## config.mk

```make
export PLATFORM = ihp-sg13g2
export DESIGN_NAME = adc_segment_sequencer
export DESIGN_NICKNAME = d
export VERILOG_FILES = /design/src/rtl/adc_segment_sequencer.sv
export SDC_FILE = /design/constraint.sdc
export NUM_CORES = 1
export LEC_CHECK = 0
export ABC_AREA = 0
export BUFFER_PORTS_ARGS = -buffer_cell sg13g2_buf_4
export CORE_MARGIN = 20
export CORE_UTILIZATION = 50
export CTS_BUF_LIST = sg13g2_buf_8
export DETAILED_ROUTE_END_ITERATION = 10
export GPL_TIMING_DRIVEN = 0
export PLACE_DENSITY_LB_ADDON = 0.25
export SETUP_SLACK_MARGIN = 0.3
export SLEW_MARGIN = 0
export SYNTH_ARGS = -nofsm -noshare
export SYNTH_HDL_FRONTEND = slang
export SYNTH_SLANG_ARGS = --single-unit
```

## constraint.sdc

```tcl
create_clock -name adc_sampleclk -period 3.7 [get_ports adc_sampleclk]
set_input_delay 0.185 -clock adc_sampleclk [delete_from_list [all_inputs] [get_ports adc_sampleclk]]
set_output_delay 0.185 -clock adc_sampleclk [all_outputs]
set_load 0.01 [all_outputs]
```

## src/rtl/adc_segment_sequencer.sv

```systemverilog
// adc_segment_sequencer
//
// Decides which ADC sample cycles are written into the sample FIFO for
// single-shot and multi-segment captures, and reports per-segment and
// completion status. Everything runs in the adc_sampleclk domain.
//
// Ports:
//   adc_sampleclk              sole clock
//   reset                      synchronous, active-high
//   arm_i                      level, already synchronised arm command
//   trigger_i                  level, rising edge is the trigger event
//   offset_i                   cycles from trigger edge to first capture
//   samples_i                  samples per segment (0 behaves as 1)
//   num_segments_i             segments per capture (0 behaves as 1)
//   segment_cycles_i           segment period, first sample to first sample
//   segment_cycle_counter_en_i 1 = later segments timed, 0 = each waits for trigger
//   fifo_full_i                FIFO cannot accept a write
//   capture_o                  FIFO write enable for the current sample
//   segment_start_o            pulse on the first capture cycle of a segment
//   seg_index_o                index of the current or last segment
//   armed_o                    armed and waiting for a trigger
//   capture_done_o             capture finished, held until disarm
//   overflow_o                 sticky, FIFO was full while capturing
//   last_trig_delta_o          cycles between trigger-initiated segment starts
//
// Optional feature macro: SEGMENT_TRIG_TIMESTAMP_EN enables the trigger
// timestamp counter behind last_trig_delta_o; otherwise that output is 0.

module adc_segment_sequencer #(
  parameter int pSEG_W  = 16,
  parameter int pCYC_W  = 20,
  parameter int pSAMP_W = 32
) (
  input  logic               adc_sampleclk,
  input  logic               reset,
  input  logic               arm_i,
  input  logic               trigger_i,
  input  logic [pSAMP_W-1:0] offset_i,
  input  logic [pSAMP_W-1:0] samples_i,
  input  logic [pSEG_W-1:0]  num_segments_i,
  input  logic [pCYC_W-1:0]  segment_cycles_i,
  input  logic               segment_cycle_counter_en_i,
  input  logic               fifo_full_i,
  output logic               capture_o,
  output logic               segment_start_o,
  output logic [pSEG_W-1:0]  seg_index_o,
  output logic               armed_o,
  output logic               capture_done_o,
  output logic               overflow_o,
  output logic [31:0]        last_trig_delta_o
);

  localparam logic [pSAMP_W-1:0] SAMP_ONE = {{(pSAMP_W-1){1'b0}}, 1'b1};
  localparam logic [pCYC_W-1:0]  CYC_ONE  = {{(pCYC_W-1){1'b0}}, 1'b1};
  localparam logic [pSEG_W-1:0]  SEG_ONE  = {{(pSEG_W-1){1'b0}}, 1'b1};

  typedef enum logic [2:0] {
    IDLE, WAIT_TRIG, OFFSET, CAPTURE, GAP, DONE
  } state_t;

  state_t state, next_state;

  logic               trig_r, arm_r;
  logic               trig_edge, arm_edge;
  logic [pSAMP_W-1:0] cfg_offset, cfg_samples;
  logic [pSEG_W-1:0]  cfg_segments;
  logic [pCYC_W-1:0]  cfg_cycles;
  logic               cfg_cycle_mode;
  logic [pSAMP_W-1:0] off_cnt, sample_cnt;
  logic [pCYC_W-1:0]  period_cnt;
  logic [pSEG_W-1:0]  seg_index;
  logic               overflow;
  logic               start_seg, seg_end, last_seg, back_to_back;

  assign trig_edge = trigger_i & ~trig_r;
  assign arm_edge  = arm_i & ~arm_r;

  // Segment bookkeeping. The period counter reads 0 on the first capture
  // cycle, so the next segment is due once it reaches segment_cycles-1.
  assign seg_end      = (sample_cnt == cfg_samples - SAMP_ONE);
  assign last_seg     = (({1'b0, seg_index} + {1'b0, SEG_ONE}) == {1'b0, cfg_segments});
  assign back_to_back = ({{pSAMP_W{1'b0}}, cfg_cycles} <= {{pCYC_W{1'b0}}, cfg_samples});

  // Next-state logic. Disarm is tested first in every active state so it
  // wins over triggers, segment ends and FIFO-full. start_seg marks the
  // cycle before a segment's first capture cycle so the counters restart.
  always_comb begin
    next_state = state;
    start_seg  = 1'b0;
    case (state)
      IDLE: begin
        if (arm_edge) next_state = WAIT_TRIG;
      end
      WAIT_TRIG: begin
        if (!arm_i) next_state = IDLE;
        else if (trig_edge) begin
          if (cfg_offset != '0) next_state = OFFSET;
          else begin
            next_state = CAPTURE;
            start_seg  = 1'b1;
          end
        end
      end
      OFFSET: begin
        if (!arm_i) next_state = IDLE;
        else if (off_cnt == '0) begin
          next_state = CAPTURE;
          start_seg  = 1'b1;
        end
      end
      CAPTURE: begin
        if (!arm_i) next_state = IDLE;
        else if (fifo_full_i) next_state = DONE;
        else if (seg_end) begin
          if (last_seg) next_state = DONE;
          else if (!cfg_cycle_mode) next_state = WAIT_TRIG;
          else if (back_to_back) begin
            next_state = CAPTURE;
            start_seg  = 1'b1;
          end else next_state = GAP;
        end
      end
      GAP: begin
        if (!arm_i) next_state = IDLE;
        else if (period_cnt == cfg_cycles - CYC_ONE) begin
          next_state = CAPTURE;
          start_seg  = 1'b1;
        end
      end
      DONE: begin
        if (!arm_i) next_state = IDLE;
      end
      default: next_state = IDLE;
    endcase
  end

  // State, edge-detect, configuration latch and counters. All counters hold
  // at their terminal value rather than wrapping.
  always_ff @(posedge adc_sampleclk) begin
    if (reset) begin
      state          <= IDLE;
      trig_r         <= 1'b0;
      arm_r          <= 1'b0;
      cfg_offset     <= '0;
      cfg_samples    <= '0;
      cfg_segments   <= '0;
      cfg_cycles     <= '0;
      cfg_cycle_mode <= 1'b0;
      off_cnt        <= '0;
      sample_cnt     <= '0;
      period_cnt     <= '0;
      seg_index      <= '0;
      overflow       <= 1'b0;
    end else begin
      state  <= next_state;
      trig_r <= trigger_i;
      arm_r  <= arm_i;

      if (state == IDLE && arm_edge) begin
        cfg_offset     <= offset_i;
        cfg_samples    <= (samples_i == '0) ? SAMP_ONE : samples_i;
        cfg_segments   <= (num_segments_i == '0) ? SEG_ONE : num_segments_i;
        cfg_cycles     <= segment_cycles_i;
        cfg_cycle_mode <= segment_cycle_counter_en_i;
        seg_index      <= '0;
        overflow       <= 1'b0;
      end

      if (state == WAIT_TRIG && next_state == OFFSET)
        off_cnt <= cfg_offset - SAMP_ONE;
      else if (state == OFFSET && off_cnt != '0)
        off_cnt <= off_cnt - SAMP_ONE;

      if (start_seg) begin
        sample_cnt <= '0;
        period_cnt <= '0;
      end else begin
        if (state == CAPTURE && sample_cnt != '1) sample_cnt <= sample_cnt + SAMP_ONE;
        if (period_cnt != '1) period_cnt <= period_cnt + CYC_ONE;
      end

      // A segment that ends on a FIFO-full cycle still counts as ended.
      if (state == CAPTURE && arm_i) begin
        if (fifo_full_i) overflow <= 1'b1;
        if (seg_end && seg_index != '1) seg_index <= seg_index + SEG_ONE;
      end
    end
  end

  assign capture_o       = (state == CAPTURE) & arm_i & ~fifo_full_i;
  assign segment_start_o = (state == CAPTURE) & arm_i & (sample_cnt == '0);
  assign armed_o         = (state == WAIT_TRIG);
  assign capture_done_o  = (state == DONE);
  assign seg_index_o     = seg_index;
  assign overflow_o      = overflow;

`ifdef SEGMENT_TRIG_TIMESTAMP_EN
  logic        trig_start;
  logic        ts_seen;
  logic [31:0] ts_cnt, ts_next, last_delta;

  // ts_cnt reads 0 on a trigger-initiated first capture cycle; the delta is
  // sampled on the cycle before the next one, hence the +1.
  assign trig_start = (state == WAIT_TRIG || state == OFFSET) && next_state == CAPTURE;
  assign ts_next    = (ts_cnt == 32'hFFFF_FFFF) ? ts_cnt : ts_cnt + 32'd1;

  always_ff @(posedge adc_sampleclk) begin
    if (reset) begin
      ts_cnt     <= '0;
      ts_seen    <= 1'b0;
      last_delta <= '0;
    end else if (state == IDLE && arm_edge) begin
      ts_cnt     <= '0;
      ts_seen    <= 1'b0;
      last_delta <= '0;
    end else if (trig_start) begin
      if (ts_seen) last_delta <= ts_next;
      ts_seen <= 1'b1;
      ts_cnt  <= '0;
    end else begin
      ts_cnt <= ts_next;
    end
  end

  assign last_trig_delta_o = last_delta;
`else
  assign last_trig_delta_o = '0;
`endif

endmodule

```

Yosys cells after proc, flatten, opt, wreduce, memory -nomap -nowiden
Index checks and enable logic that the tools add are counted.
{"block": "word_totals", "n_memories": 0, "ramBits": 0, "latch_bits": 0, "reg_bits": 207, "output_inout_bits": 53, "rom_bits": 0, "inputBits": 106}
{"block": "classes", "reduce_logical": 15, "magnitude_cmp": 1, "n_eq_ne": 12, "mul": 0, "bitwise_logic": 8, "n_mux": 40, "add_sub_neg": 8, "shift": 0, "div": 0}
{"cell": "$logic_not A32 Y1", "n": 3}
{"cell": "$mux W32", "n": 3}
{"cell": "$sub A32 B1 Y32 const B", "n": 3}
{"cell": "$mux W16", "n": 4}
{"cell": "$reduce_bool A32 Y1", "n": 2}
{"cell": "$mux W3", "n": 14}
{"cell": "$add A32 B1 Y32 const B", "n": 1}
{"cell": "$eq A32 B32 Y1", "n": 1}
{"cell": "$le A20 B32 Y1", "n": 1}
{"cell": "$ne A32 B32 Y1 const B", "n": 1}
{"cell": "$add A20 B1 Y20 const B", "n": 1}
{"cell": "$eq A20 B20 Y1", "n": 1}
{"cell": "$ne A20 B20 Y1 const B", "n": 1}
{"cell": "$sub A20 B1 Y20 const B", "n": 1}
{"cell": "$pmux W3 S6", "n": 1}
{"cell": "$add A16 B1 Y17 const B", "n": 1}
{"cell": "$eq A17 B16 Y1", "n": 1}
{"cell": "$mux W1", "n": 17}
{"cell": "$add A16 B1 Y16 const B", "n": 1}
{"cell": "$logic_not A16 Y1", "n": 1}
{"cell": "$ne A16 B16 Y1 const B", "n": 1}
{"cell": "$eq A3 B2 Y1 const B", "n": 3}
{"cell": "$eq A3 B3 Y1 const B", "n": 2}
{"cell": "$logic_and A1 B1 Y1", "n": 6}
{"cell": "other kinds (7)", "n": 13}

Longest topological paths before layout
Gate-level depths: netlist of run 1.
{"block": "depth", "depth_word": 11, "ltp_mapped": 16}

Worst setup path after synthesis of run 1
No wires, ideal clock.
{"block": "synth_path", "path_kind": "register to register", "startpoint": "reg cfg_samples[0]", "endpoint": "reg seg_index[6] (netlist: seg_index_o[6])", "slack_ns": 1.622, "period_less_slack_ns": 2.078, "arrival_time_ns": 1.950, "stages_incl_launch_ff": 16, "setup_ns": 0.129, "cell_sequence": "dfrbpq_1 -> buf_16 -> nor4_1 -> buf_4 -> and3_1 -> buf_2 -> mux2_1 -> mux2_1 -> o21ai_1 -> nand4_1 -> buf_8 -> or4_2 -> buf_2 -> buf_8 -> nand3_1 -> a21oi_2"}
{"block": "synth_between", "elab_chain_cells": 5}
{"item": "start: declaration", "line": "65", "source": "logic [pSAMP_W-1:0] cfg_offset, cfg_samples;"}
{"item": "start signal: assignment", "line": "161", "source": "cfg_samples <= (samples_i == '0) ? SAMP_ONE : samples_i;"}
{"item": "$sub A32 B1 Y32", "line": "80", "source": "assign seg_end = (sample_cnt == cfg_samples - SAMP_ONE);"}
{"item": "$eq A32 B32 Y1", "line": "80"}
{"item": "$logic_and A1 B1 Y1", "line": "185", "source": "if (seg_end && seg_index != '1) seg_index <= seg_index + SEG_ONE;"}
{"item": "$mux W16", "line": "185"}
{"item": "$mux W16", "line": "183", "source": "if (state == CAPTURE && arm_i) begin"}
{"item": "end signal: assignment", "line": "185"}
{"item": "end: declaration", "line": "71", "source": "logic [pSEG_W-1:0] seg_index;"}
Every way passes these cells.
A chain may end at the register's enable or synchronous reset.

Worst setup path after layout of run 1
{"block": "layout_path", "startpoint": "reg cfg_samples[1]", "endpoint": "reg period_cnt[15]"}
{"block": "layout_between", "elab_chain_cells": 9}
{"item": "branches (longest 4 deep; another with $sub A32 B1 Y32)"}
{"item": "$mux W1 *", "line": "114", "source": "else if (seg_end) begin"}
{"item": "$mux W1 *", "line": "113", "source": "else if (fifo_full_i) next_state = DONE;"}
{"item": "$mux W1 *", "line": "112", "source": "if (!arm_i) next_state = IDLE;"}
{"item": "$pmux W1 S4 *", "line": "90", "source": "case (state)"}
{"item": "$reduce_or A2 Y1 (no line) *"}
{"item": "end signal: assignment", "line": "179", "source": "if (period_cnt != '1) period_cnt <= period_cnt + CYC_ONE;"}
{"item": "end: declaration", "line": "70", "source": "logic [pCYC_W-1:0] period_cnt;"}
Every way passes the cells marked *.

==> flow_metrics.env, run 1 <==
export IMPL_cts_sinks=207
export IMPL_period_needed_ns=3.07
export IMPL_netlist_area_sq_um=27400
export IMPL_dieArea_sq_um=75100
export IMPL_place_gp_congestion=0.547
export IMPL_crit_buf_inv=9
export IMPL_crit_required_ns=3.86
export IMPL_wl_um=63200
export IMPL_cap_violations=0
export IMPL_p_leak_nw=1510
export IMPL_drt_first_pass_iters=5
export IMPL_power_ir_vdd_worst_v=0.00818
export IMPL_layout_common_cells="285 x buf_1, 270 x nand2_1, 207 x dfrbpq_1, 207 x tiehi, 167 x a21oi_1"
export IMPL_clkTransAtPathRegs_ns=0.04
export IMPL_io_pins=159
export IMPL_wire_per_inst_um=25.8
export IMPL_numCtsBuffers=31
export IMPL_numPortBuffers=123
export IMPL_whs_ns=0.0672
export IMPL_endpoint_kind="flop"
export IMPL_clockBufferDepth=3
export IMPL_antenna_left=0
export IMPL_grt_pass1_vias=14100
export IMPL_fin_skew_ns=0.0136
export IMPL_coreArea_sq_um=53900
export IMPL_track_usage_pct=10.9
export IMPL_postSynthAreaPerCell_sq_um=13.9
export IMPL_taps=0
export IMPL_cp_cell_sequence="buf_16 -> buf_1 -> nor4_1 -> buf_4 -> buf_1 -> and3_1 -> buf_2 -> mux2_1 -> mux2_1 -> o21ai_1 -> nand4_1 -> buf_8 -> nor4_1 -> a221oi_1 -> buf_4 -> buf_4 -> buf_1 -> and2_1"
export IMPL_critPathTopFamily="buffers and inverters"
export IMPL_hold_viol_final=0
export IMPL_status="finished clean"
export IMPL_setup_worst_path_start_class="flop"
export IMPL_viasPerCell=5.82
export IMPL_final_max_slew_viol_count=0
export IMPL_final_fill_count=2958
export IMPL_setup_tns_ns=0
export IMPL_fin_nets=2558
export IMPL_finalSetupViolations=0
export IMPL_layout_commonest_cell="buf_1"
export IMPL_rows=61
export IMPL_syn_to_final_growth_pct=18.1
export IMPL_die_w_um=274
export IMPL_multi_input_area_sq_um=14100
export IMPL_rsz0062_at_grt="no"
export IMPL_synth_cells=1968
export IMPL_arrival_ns=3.23
export IMPL_critPathSlowestCell="nand4_1"
export IMPL_max_slew_margin_pct=81.3
export IMPL_slowest_delay_ns=0.28
export IMPL_regArea_sq_um=10100
export IMPL_htree_levels=2
export IMPL_period_share_pct=83.0
export IMPL_grt_max_degree=9
export IMPL_cts_tree="built"
export IMPL_drv_fanout=0
export IMPL_final_util_pct=60.0
export IMPL_yosysSeqAreaShare_pct=37.0
export IMPL_power_density_nw_per_um2=165
export IMPL_tightest_slew_ns=0.469
export IMPL_drtIter0Drc=832
export IMPL_fmax_mhz=325
export IMPL_dpl_hpwl_um=52300
export IMPL_hold_class="primary input to flop"
export IMPL_ys_seq_elements=207
export IMPL_cts_root_buf="buf_8"
export IMPL_initial_core_util_pct=50.8
export IMPL_clk_latency_ns=0.28
export IMPL_insertedDiodeCount=0
export IMPL_drive_above_1_share_pct=11.5
export IMPL_yosysUniqueCellTypes=41
export IMPL_grt_ovfl_total=0
export IMPL_grt_pass1_wl_um=97800
export IMPL_crit_type="flop to flop"
export IMPL_drc=0
export IMPL_die_h_um=274
export IMPL_crit_fanout=8
export IMPL_dr_total_vias=14300
export IMPL_antenna_found_initial=0
export IMPL_ys_warnings_count=1
## power breakdown
group,internal [mW],switching (mW),total (mW)
logic,0.423,0.537,0.959
registers,3.13,0.0296,3.16
clock network,0.658,0.580,1.24
## synth_stat cells (all sizes together)
library cell    n  area share (%)
xnor2          93             4.9
dfrbpq        207              37
a21o           23             1.1
inv            65             1.3
and2           85             2.8
nand2b         45             1.5
nand2         271             7.2
nor3           67             2.3
a22oi          18            0.71
tielo           1           0.026
and4           19             1.0
nand4          48             1.9
or3            18            0.85
a221oi         17            0.90
nor2           91             2.4
nor4           69             3.1
or2            20            0.67
mux2           27             1.8
a21oi         177             6.1
o21ai          89             2.9
nor2b          59             2.0
tiehi           1           0.026
xor2           50             2.6
buf           289              10
nand3b         15            0.70
or4            11            0.60
and3           15            0.70
nand3          78             2.6
## cell families (layout without fill, tap and decap cells)
family                    after synthesis  in the layout  synth area share, %
buffers and inverters                 354            602                 11.6
xor gates and xnor gates              143            143                 7.58
muxes                                  27             27                 1.80
other                                   2            239               0.0530
DFF                                   207            207                 37.0
AOI/OAI and AO/OA                     324            324                 11.7
and+or+nand+nor                       911            911                 30.3
## what timing repair did
action                                  in CTS  in global routing
gates resized for setup                      0                  0
setup buffers                                0                  2
endpoints found under the setup margin       0                  2
hold buffers                                 0                  0
## stage by stage
stage | std cells | power [mW] | setup WS [ns] | instance area (sq um)
after floorplan | 2205 | 3.85 | 1.62 | 29100
after global placement | 2328 | 4.07 | 1.09 | 30900
after detailed placement | 2417 | 4.13 | 0.551 | 31600
after CTS | 2451 | 5.35 | 0.492 | 32300
after global routing | 2453 | 5.54 | 0.468 | 32400
final | 2453 | 5.36 | 0.627 | 32400
## area by class of cell
| cell class | instances | area share [%] |
|---|---|---|
| multi-input cells | 1405 | 43.5 |
| flip-flops and latches | 207 | 31.3 |
| plain buffers | 289 | 8.71 |
| repair buffers | 214 | 7.61 |
| tie cells | 239 | 5.36 |
| clock buffers | 33 | 2.40 |
| inverters | 65 | 1.09 |
| clock inverters | 1 | 0.0168 |
## state kept, by name (all words and copies together), names as in the netlist
signal and cells:
cfg_segments 16, cfg_cycle_mode 1, sample_cnt 32, seg_index_o 16
cfg_samples 32, overflow_o 1, cfg_cycles 20, off_cnt 32
state 3, period_cnt 20, trig_r 1, arm_r 1
cfg_offset 32
## metal layers
| layer | global-route usage [%] | routed length (um) | up-vias |
|---|---|---|---|
| Metal5 | 0 | 67 | - |
| Metal4 | 0.791 | 3610 | 4 |
| Metal3 | 17.7 | 28300 | 478 |
| Metal2 | 25.9 | 31200 | 6356 |
| Metal1 | - | - | 7438 |
## path summary, 6_finish.rpt
check                           depth (start not counted)           start        endpoint  slack, ns
worst min-delay path                                    2       trigger_i          trig_r       0.07
worst max register to register                         18  cfg_samples[1]  period_cnt[15]       0.63
worst max-delay path                                   18  cfg_samples[1]  period_cnt[15]       0.63
worst min register to register                          2  cfg_offset[12]  cfg_offset[12]       0.31
Note: power is estimated with default switching activity, not from simulation.
==> inputs of run 2 (changes only) <==
- clock period: 3.7 -> 2.5 ns (I/O delays scaled with it)
==> flow_metrics.env, run 2 (synthesis gave the netlist of run 1 again) <==
export IMPL_finalSetupViolations=66
export IMPL_taps=0
export IMPL_syn_to_final_growth_pct=25.6
export IMPL_period_share_pct=105
export IMPL_endpoint_kind="flop"
export IMPL_cts_sinks=207
export IMPL_reg2reg_depth=25
export IMPL_whs_ns=0.0188
export IMPL_stdcell_area_sq_um=34400
export IMPL_cts_tree="built"
export IMPL_wirelength_metal2_um=32700
export IMPL_dpl_hpwl_um=52300
export IMPL_wl_metal3_um=29000
export IMPL_layout_commonest_cell="buf_1"
export IMPL_period_needed_ns=2.62
export IMPL_dieArea_sq_um=75100
export IMPL_fin_skew_ns=0.0128
export IMPL_wire_per_inst_um=25.9
export IMPL_antenna_found_initial=0
export IMPL_fin_nets=2645
export IMPL_rows=61
export IMPL_die_h_um=274
export IMPL_grt_pass1_wl_um=100000
export IMPL_dr_wl_metal4_um=4090
export IMPL_fin_ws_ns=-0.117
export IMPL_fmax_mhz=382
export IMPL_timing_rr_end="state[2]"
export IMPL_min_path_cells=3
export IMPL_rsz0062_at_grt="yes"
export IMPL_p_leak_nw=1440
export IMPL_drive_above_1_share_pct=14.3
export IMPL_max_slew_margin_pct=83.7
export IMPL_min_to="cfg_cycles[5]"
export IMPL_drv_fanout=0
export IMPL_drtIter0Drc=880
export IMPL_die_w_um=274
export IMPL_setup_worst_path_start_class="flop"
export IMPL_drc=0
export IMPL_min_from="segment_cycles_i[5]"
export IMPL_track_usage_pct=11.1
export IMPL_crit_required_ns=2.66
export IMPL_seq_power_share_pct=57.4
export IMPL_grt_pass1_vias=14400
export IMPL_hold_viol_final=0
export IMPL_power_density_nw_per_um2=236
export IMPL_viasPerCell=5.84
export IMPL_arrival_ns=2.78
export IMPL_switching_share_pct=21.7
export IMPL_wl_um=65900
export IMPL_clk_latency_ns=0.28
export IMPL_hold_class="primary input to flop"
export IMPL_ff2ff_setup_slack_ns=-0.12
export IMPL_insertedDiodeCount=0
export IMPL_power_ir_vdd_worst_v=0.0259
export IMPL_cap_violations=0
export IMPL_final_max_slew_viol_count=0
export IMPL_status="complete, but fails checks"
export IMPL_htree_levels=2
export IMPL_violations="negative setup slack"
export IMPL_io_pins=159
export IMPL_layout_common_cells="292 x buf_1, 268 x nand2_1, 207 x tiehi"
export IMPL_crit_fanout=4
export IMPL_grt_ovfl_total=0
export IMPL_reg2reg_from="cfg_samples[1]"
export IMPL_coreArea_sq_um=53900
export IMPL_clockBufferDepth=3
export IMPL_internal_power_mw=6.37
export IMPL_drt_first_pass_iters=5
export IMPL_tightest_slew_ns=0.410
export IMPL_clkTransAtPathRegs_ns=0.04
export IMPL_place_gp_congestion=0.547
export IMPL_cts_root_buf="buf_8"
export IMPL_antenna_left=0
export IMPL_dr_total_vias=14800
export IMPL_numCtsBuffers=31
export IMPL_crit_type="flop to flop"
export IMPL_switching_power_mw=1.77
export IMPL_grt_max_degree=9
export IMPL_numPortBuffers=123
export IMPL_initial_core_util_pct=50.8
export IMPL_clock_power_share_pct=22.7
export IMPL_place_area_sq_um=31600
export IMPL_combPwrFrac_pct=19.9
-- run 2: cell count changes in the layout (fill, tap and decap cells not counted), sizes merged --
cell,change
buf,+59
dlygate4sd3,+28
-- run 2: how the worst max path moves through the flow --
stage                           endpoint  slack, ns      startpoint
after floorplan           seg_index_o[6]       0.42  cfg_samples[0]
after global placement    seg_index_o[6]      -0.11  cfg_samples[0]
after detailed placement  seg_index_o[9]      -0.65  cfg_samples[1]
after CTS                       state[0]      -0.03  cfg_samples[1]
after global routing            state[2]      -0.24  cfg_samples[1]
final                           state[2]      -0.12  cfg_samples[1]
-- run 2: layout make-up --
cell class,count,area (sq um)
buffer,289,3070
clock buffer,33,778
clock inverter,1,5.44
fill,2783,19500
inverter,65,354
multi-input combinational,1405,14300
sequential,207,10100
tie,239,1730
timing repair buffer,301,4050
-- run 2: repair_timing --
item | in CTS | in global routing
pin swaps | 33 | 18
setup buffers | 45 | 16
setup endpoints to repair | 99 | 100
hold buffers | 15 | 13
gates resized for setup | 100 | 42
endpoints found under the hold margin | 15 | 13
-- run 2: worst max-delay path, stage by stage, from the launching register on --
cell and delay, ns:
dfrbpq_2 0.20, buf_16 0.08, buf_16 0.07, nor4_2 0.09, buf_4 0.13, buf_8 0.07, and3_1 0.11, buf_2 0.09
mux2_1 0.16, mux2_1 0.12, o21ai_1 0.18, buf_1 0.13, buf_1 0.07, buf_1 0.06, buf_1 0.06, buf_1 0.06
buf_1 0.06, buf_1 0.06, buf_1 0.06, buf_2 0.07, buf_1 0.06, nand4_1 0.09, or3_1 0.20, buf_1 0.10
nor2b_2 0.06, o21ai_1 0.07
-- run 2: power groups by stage --
| stage | clock network [mW] | registers [mW] | logic [mW] |
|---|---|---|---|
| after global routing | 1.97 | 4.68 | 1.75 |
| after detailed placement | 0 | 4.72 | 1.39 |
| after global placement | 0 | 4.71 | 1.31 |
| after CTS | 1.86 | 4.67 | 1.50 |
| final | 1.84 | 4.67 | 1.62 |
| after floorplan | 0 | 4.70 | 0.992 |
-- run 2: layer usage --
layer | part of all wire, % | vias to the layer above | GRT usage (%)
Metal3 | 44 | 575 | 17.9
Metal2 | 50 | 6640 | 26.8
Metal1 | - | 7616 | -
Metal4 | 6.2 | 4 | 0.745
Metal5 | 0.076 | - | 0
-- run 2: through the flow --
stage	std cells	worst slack [ns]	total power [mW]	util (%)	TNS, ns
after CTS	2511	-0.0256	8.03	62.6	-0.0306
final	2540	-0.117	8.14	63.8	-2.33
after global placement	2328	-0.109	6.03	57.3	-0.990
after global routing	2540	-0.236	8.40	63.8	-8.43
after detailed placement	2417	-0.649	6.11	58.5	-28.11
after floorplan	2205	0.422	5.69	-	0
==> inputs of run 3 (changes only) <==
--- a/config.mk
+++ b/config.mk
@@ -8,2 +8,3 @@
 export ABC_AREA = 0
+export ABC_CLOCK_PERIOD_IN_PS = 2500
 export BUFFER_PORTS_ARGS = -buffer_cell sg13g2_buf_4
==> constraint.sdc (replaced) <==
create_clock -name adc_sampleclk -period 2.5 [get_ports adc_sampleclk]
set_input_delay 0.75 -clock adc_sampleclk [delete_from_list [all_inputs] [get_ports adc_sampleclk]]
set_output_delay 0.75 -clock adc_sampleclk [all_outputs]
set_load 0.01 [all_outputs]
==> flow_metrics.env, run 3 (synthesis gave the netlist of run 1 again) <==
export IMPL_cp_cell_sequence="buf_16 -> buf_16 -> nor4_2 -> buf_4 -> buf_8 -> and3_1 -> buf_2 -> mux2_1 -> mux2_1 -> o21ai_1 -> buf_2 -> nand4_1 -> buf_8 -> or4_2 -> buf_8 -> buf_16 -> buf_16 -> nand3_1 -> a21oi_2"
export IMPL_whs_ns=0.303
export IMPL_syn_to_final_growth_pct=23.7
export IMPL_hold_class="flop to flop"
export IMPL_clockBufferDepth=3
export IMPL_drv_fanout=0
export IMPL_fin_skew_ns=0.0115
export IMPL_dr_total_vias=14800
export IMPL_cp_common_cell="buf_16"
export IMPL_viasPerCell=5.87
export IMPL_taps=0
export IMPL_rows=61
export IMPL_initial_core_util_pct=50.8
export IMPL_final_fill_count=2851
export IMPL_wirelength_metal2_um=32900
export IMPL_dieArea_sq_um=75100
export IMPL_power_ir_vdd_worst_v=0.00526
export IMPL_wire_per_inst_um=25.8
export IMPL_reg2reg_from="cfg_samples[1]"
export IMPL_grt_ovfl_total=0
export IMPL_antenna_found_initial=0
export IMPL_antenna_left=0
export IMPL_die_h_um=274
export IMPL_setup_tns_ns=-1.15
export IMPL_critical_path_depth=19
export IMPL_numCtsBuffers=32
export IMPL_power_density_nw_per_um2=240
export IMPL_drc=0
export IMPL_regArea_sq_um=10100
export IMPL_max_slew_margin_pct=87.1
export IMPL_ff2ff_setup_slack_ns=-0.06
export IMPL_grt_pass1_wl_um=99200
export IMPL_worstSetupStartpoint="cfg_samples[1]"
export IMPL_hold_viol_final=0
export IMPL_period_needed_ns=2.56
export IMPL_cp_endpoint="seg_index_o[10]"
export IMPL_dpl_worst_slack_ns=-0.721
export IMPL_cts_hold_buf=0
export IMPL_critPathTopFamily="buffers and inverters"
export IMPL_wl_metal3_um=28900
export IMPL_endpoint_kind="flop"
export IMPL_fin_ws_ns=-0.0565
export IMPL_insertedDiodeCount=0
export IMPL_clkTransAtPathRegs_ns=0.03
export IMPL_multi_input_area_sq_um=14300
export IMPL_coreArea_sq_um=53900
export IMPL_critPathSlowestCell="or4_2"
export IMPL_timing_rr_end="seg_index_o[10]"
export IMPL_cap_violations=0
export IMPL_track_usage_pct=11.0
export IMPL_slowest_delay_ns=0.29
export IMPL_die_w_um=274
export IMPL_crit_required_ns=2.65
export IMPL_final_max_slew_viol_count=0
export IMPL_dr_wl_metal4_um=2910
export IMPL_crit_type="flop to flop"
export IMPL_finalSetupViolations=65
export IMPL_cts_root_buf="buf_8"
export IMPL_arrival_ns=2.70
export IMPL_grt_pass1_vias=14500
export IMPL_cts_tree="built"
export IMPL_numPortBuffers=123
export IMPL_wl_um=64800
export IMPL_crit_buf_inv=10
export IMPL_p_leak_nw=1450
export IMPL_status="complete, but fails checks"
export IMPL_drt_first_pass_iters=5
export IMPL_fmax_mhz=391
export IMPL_period_share_pct=102
export IMPL_reg2reg_depth=19
export IMPL_io_pins=159
export IMPL_crit_fanout=8
export IMPL_cts_sinks=207
export IMPL_grt_max_degree=9
export IMPL_fin_nets=2620
export IMPL_dpl_hpwl_um=52000
export IMPL_setup_worst_path_start_class="flop"
export IMPL_violations="negative setup slack"
export IMPL_place_gp_congestion=0.554
export IMPL_htree_levels=2
export IMPL_tightest_slew_ns=0.324
export IMPL_drive_above_1_share_pct=14.8
export IMPL_rsz0062_at_grt="yes"
export IMPL_layout_common_cells="290 x buf_1, 267 x nand2_1, 207 x tiehi"
export IMPL_clk_latency_ns=0.28
export IMPL_drtIter0Drc=912
export IMPL_layout_commonest_cell="buf_1"
export IMPL_min_from="cfg_offset[12]"
[run 3: cell types whose count changed in the layout (fill, tap and decap cells not counted), moves of 4 or more]
cell	previous run	this run
buf_16	21	14
buf_2	62	66
buf_8	67	75
dlygate4sd3_1	28	0
[run 3: worst min-delay path, stage by stage, from the launching register on]
cell and delay [ns]:
dfrbpq_1 0.18, nand2_1 0.04, a21oi_1 0.05
[run 3: layout make-up]
cell class,instances,area share (%)
tie cells,239,5.12
clock inverters,4,0.102
multi-input cells,1405,42.2
plain buffers,289,8.85
repair buffers,275,10.4
clock buffers,33,2.30
inverters,65,1.04
flip-flops and latches,207,29.9
[run 3: per-stage QoR]
| stage | power, mW | cell area [sq um] | util [%] | instances |
|---|---|---|---|---|
| after floorplan | 5.70 | 29200 | - | 2205 |
| after global placement | 6.03 | 30900 | 57.4 | 2328 |
| after detailed placement | 6.11 | 31600 | 58.6 | 2417 |
| after CTS | 8.05 | 33400 | 61.9 | 2490 |
| after global routing | 8.42 | 33900 | 62.9 | 2517 |
| final | 8.15 | 33900 | 62.9 | 2517 |
[run 3: worst min path at each step]
stage	endpoint	slack, ns	depth (start not counted)
2_1_floorplan	cfg_offset[12]	0.28	2
3_3_place_gp	cfg_offset[12]	0.29	2
3_5_place_dp	cfg_offset[12]	0.30	2
4_1_cts	cfg_offset[12]	0.31	2
5_1_grt	cfg_offset[12]	0.33	2
6_report	cfg_offset[12]	0.30	2
[run 3: routing by layer]
metal	up-vias	GRT usage, %	part of all wire [%]
Metal5	-	0	0.13
Metal4	11	0.222	4.5
Metal3	548	17.8	45
Metal2	6652	26.9	51
Metal1	7557	-	-
[run 3: repair_timing]
action,CTS,global route
setup buffers,36,27
pin swaps,33,38
hold endpoints to repair,0,0
gates resized for setup,92,47
endpoints found under the setup margin,101,105
[run 3: power breakdown]
part           total [mW]  internal (mW)  switching, mW
clock                1.85          0.984          0.866
sequential           4.67           4.63         0.0460
combinational        1.62          0.763          0.858
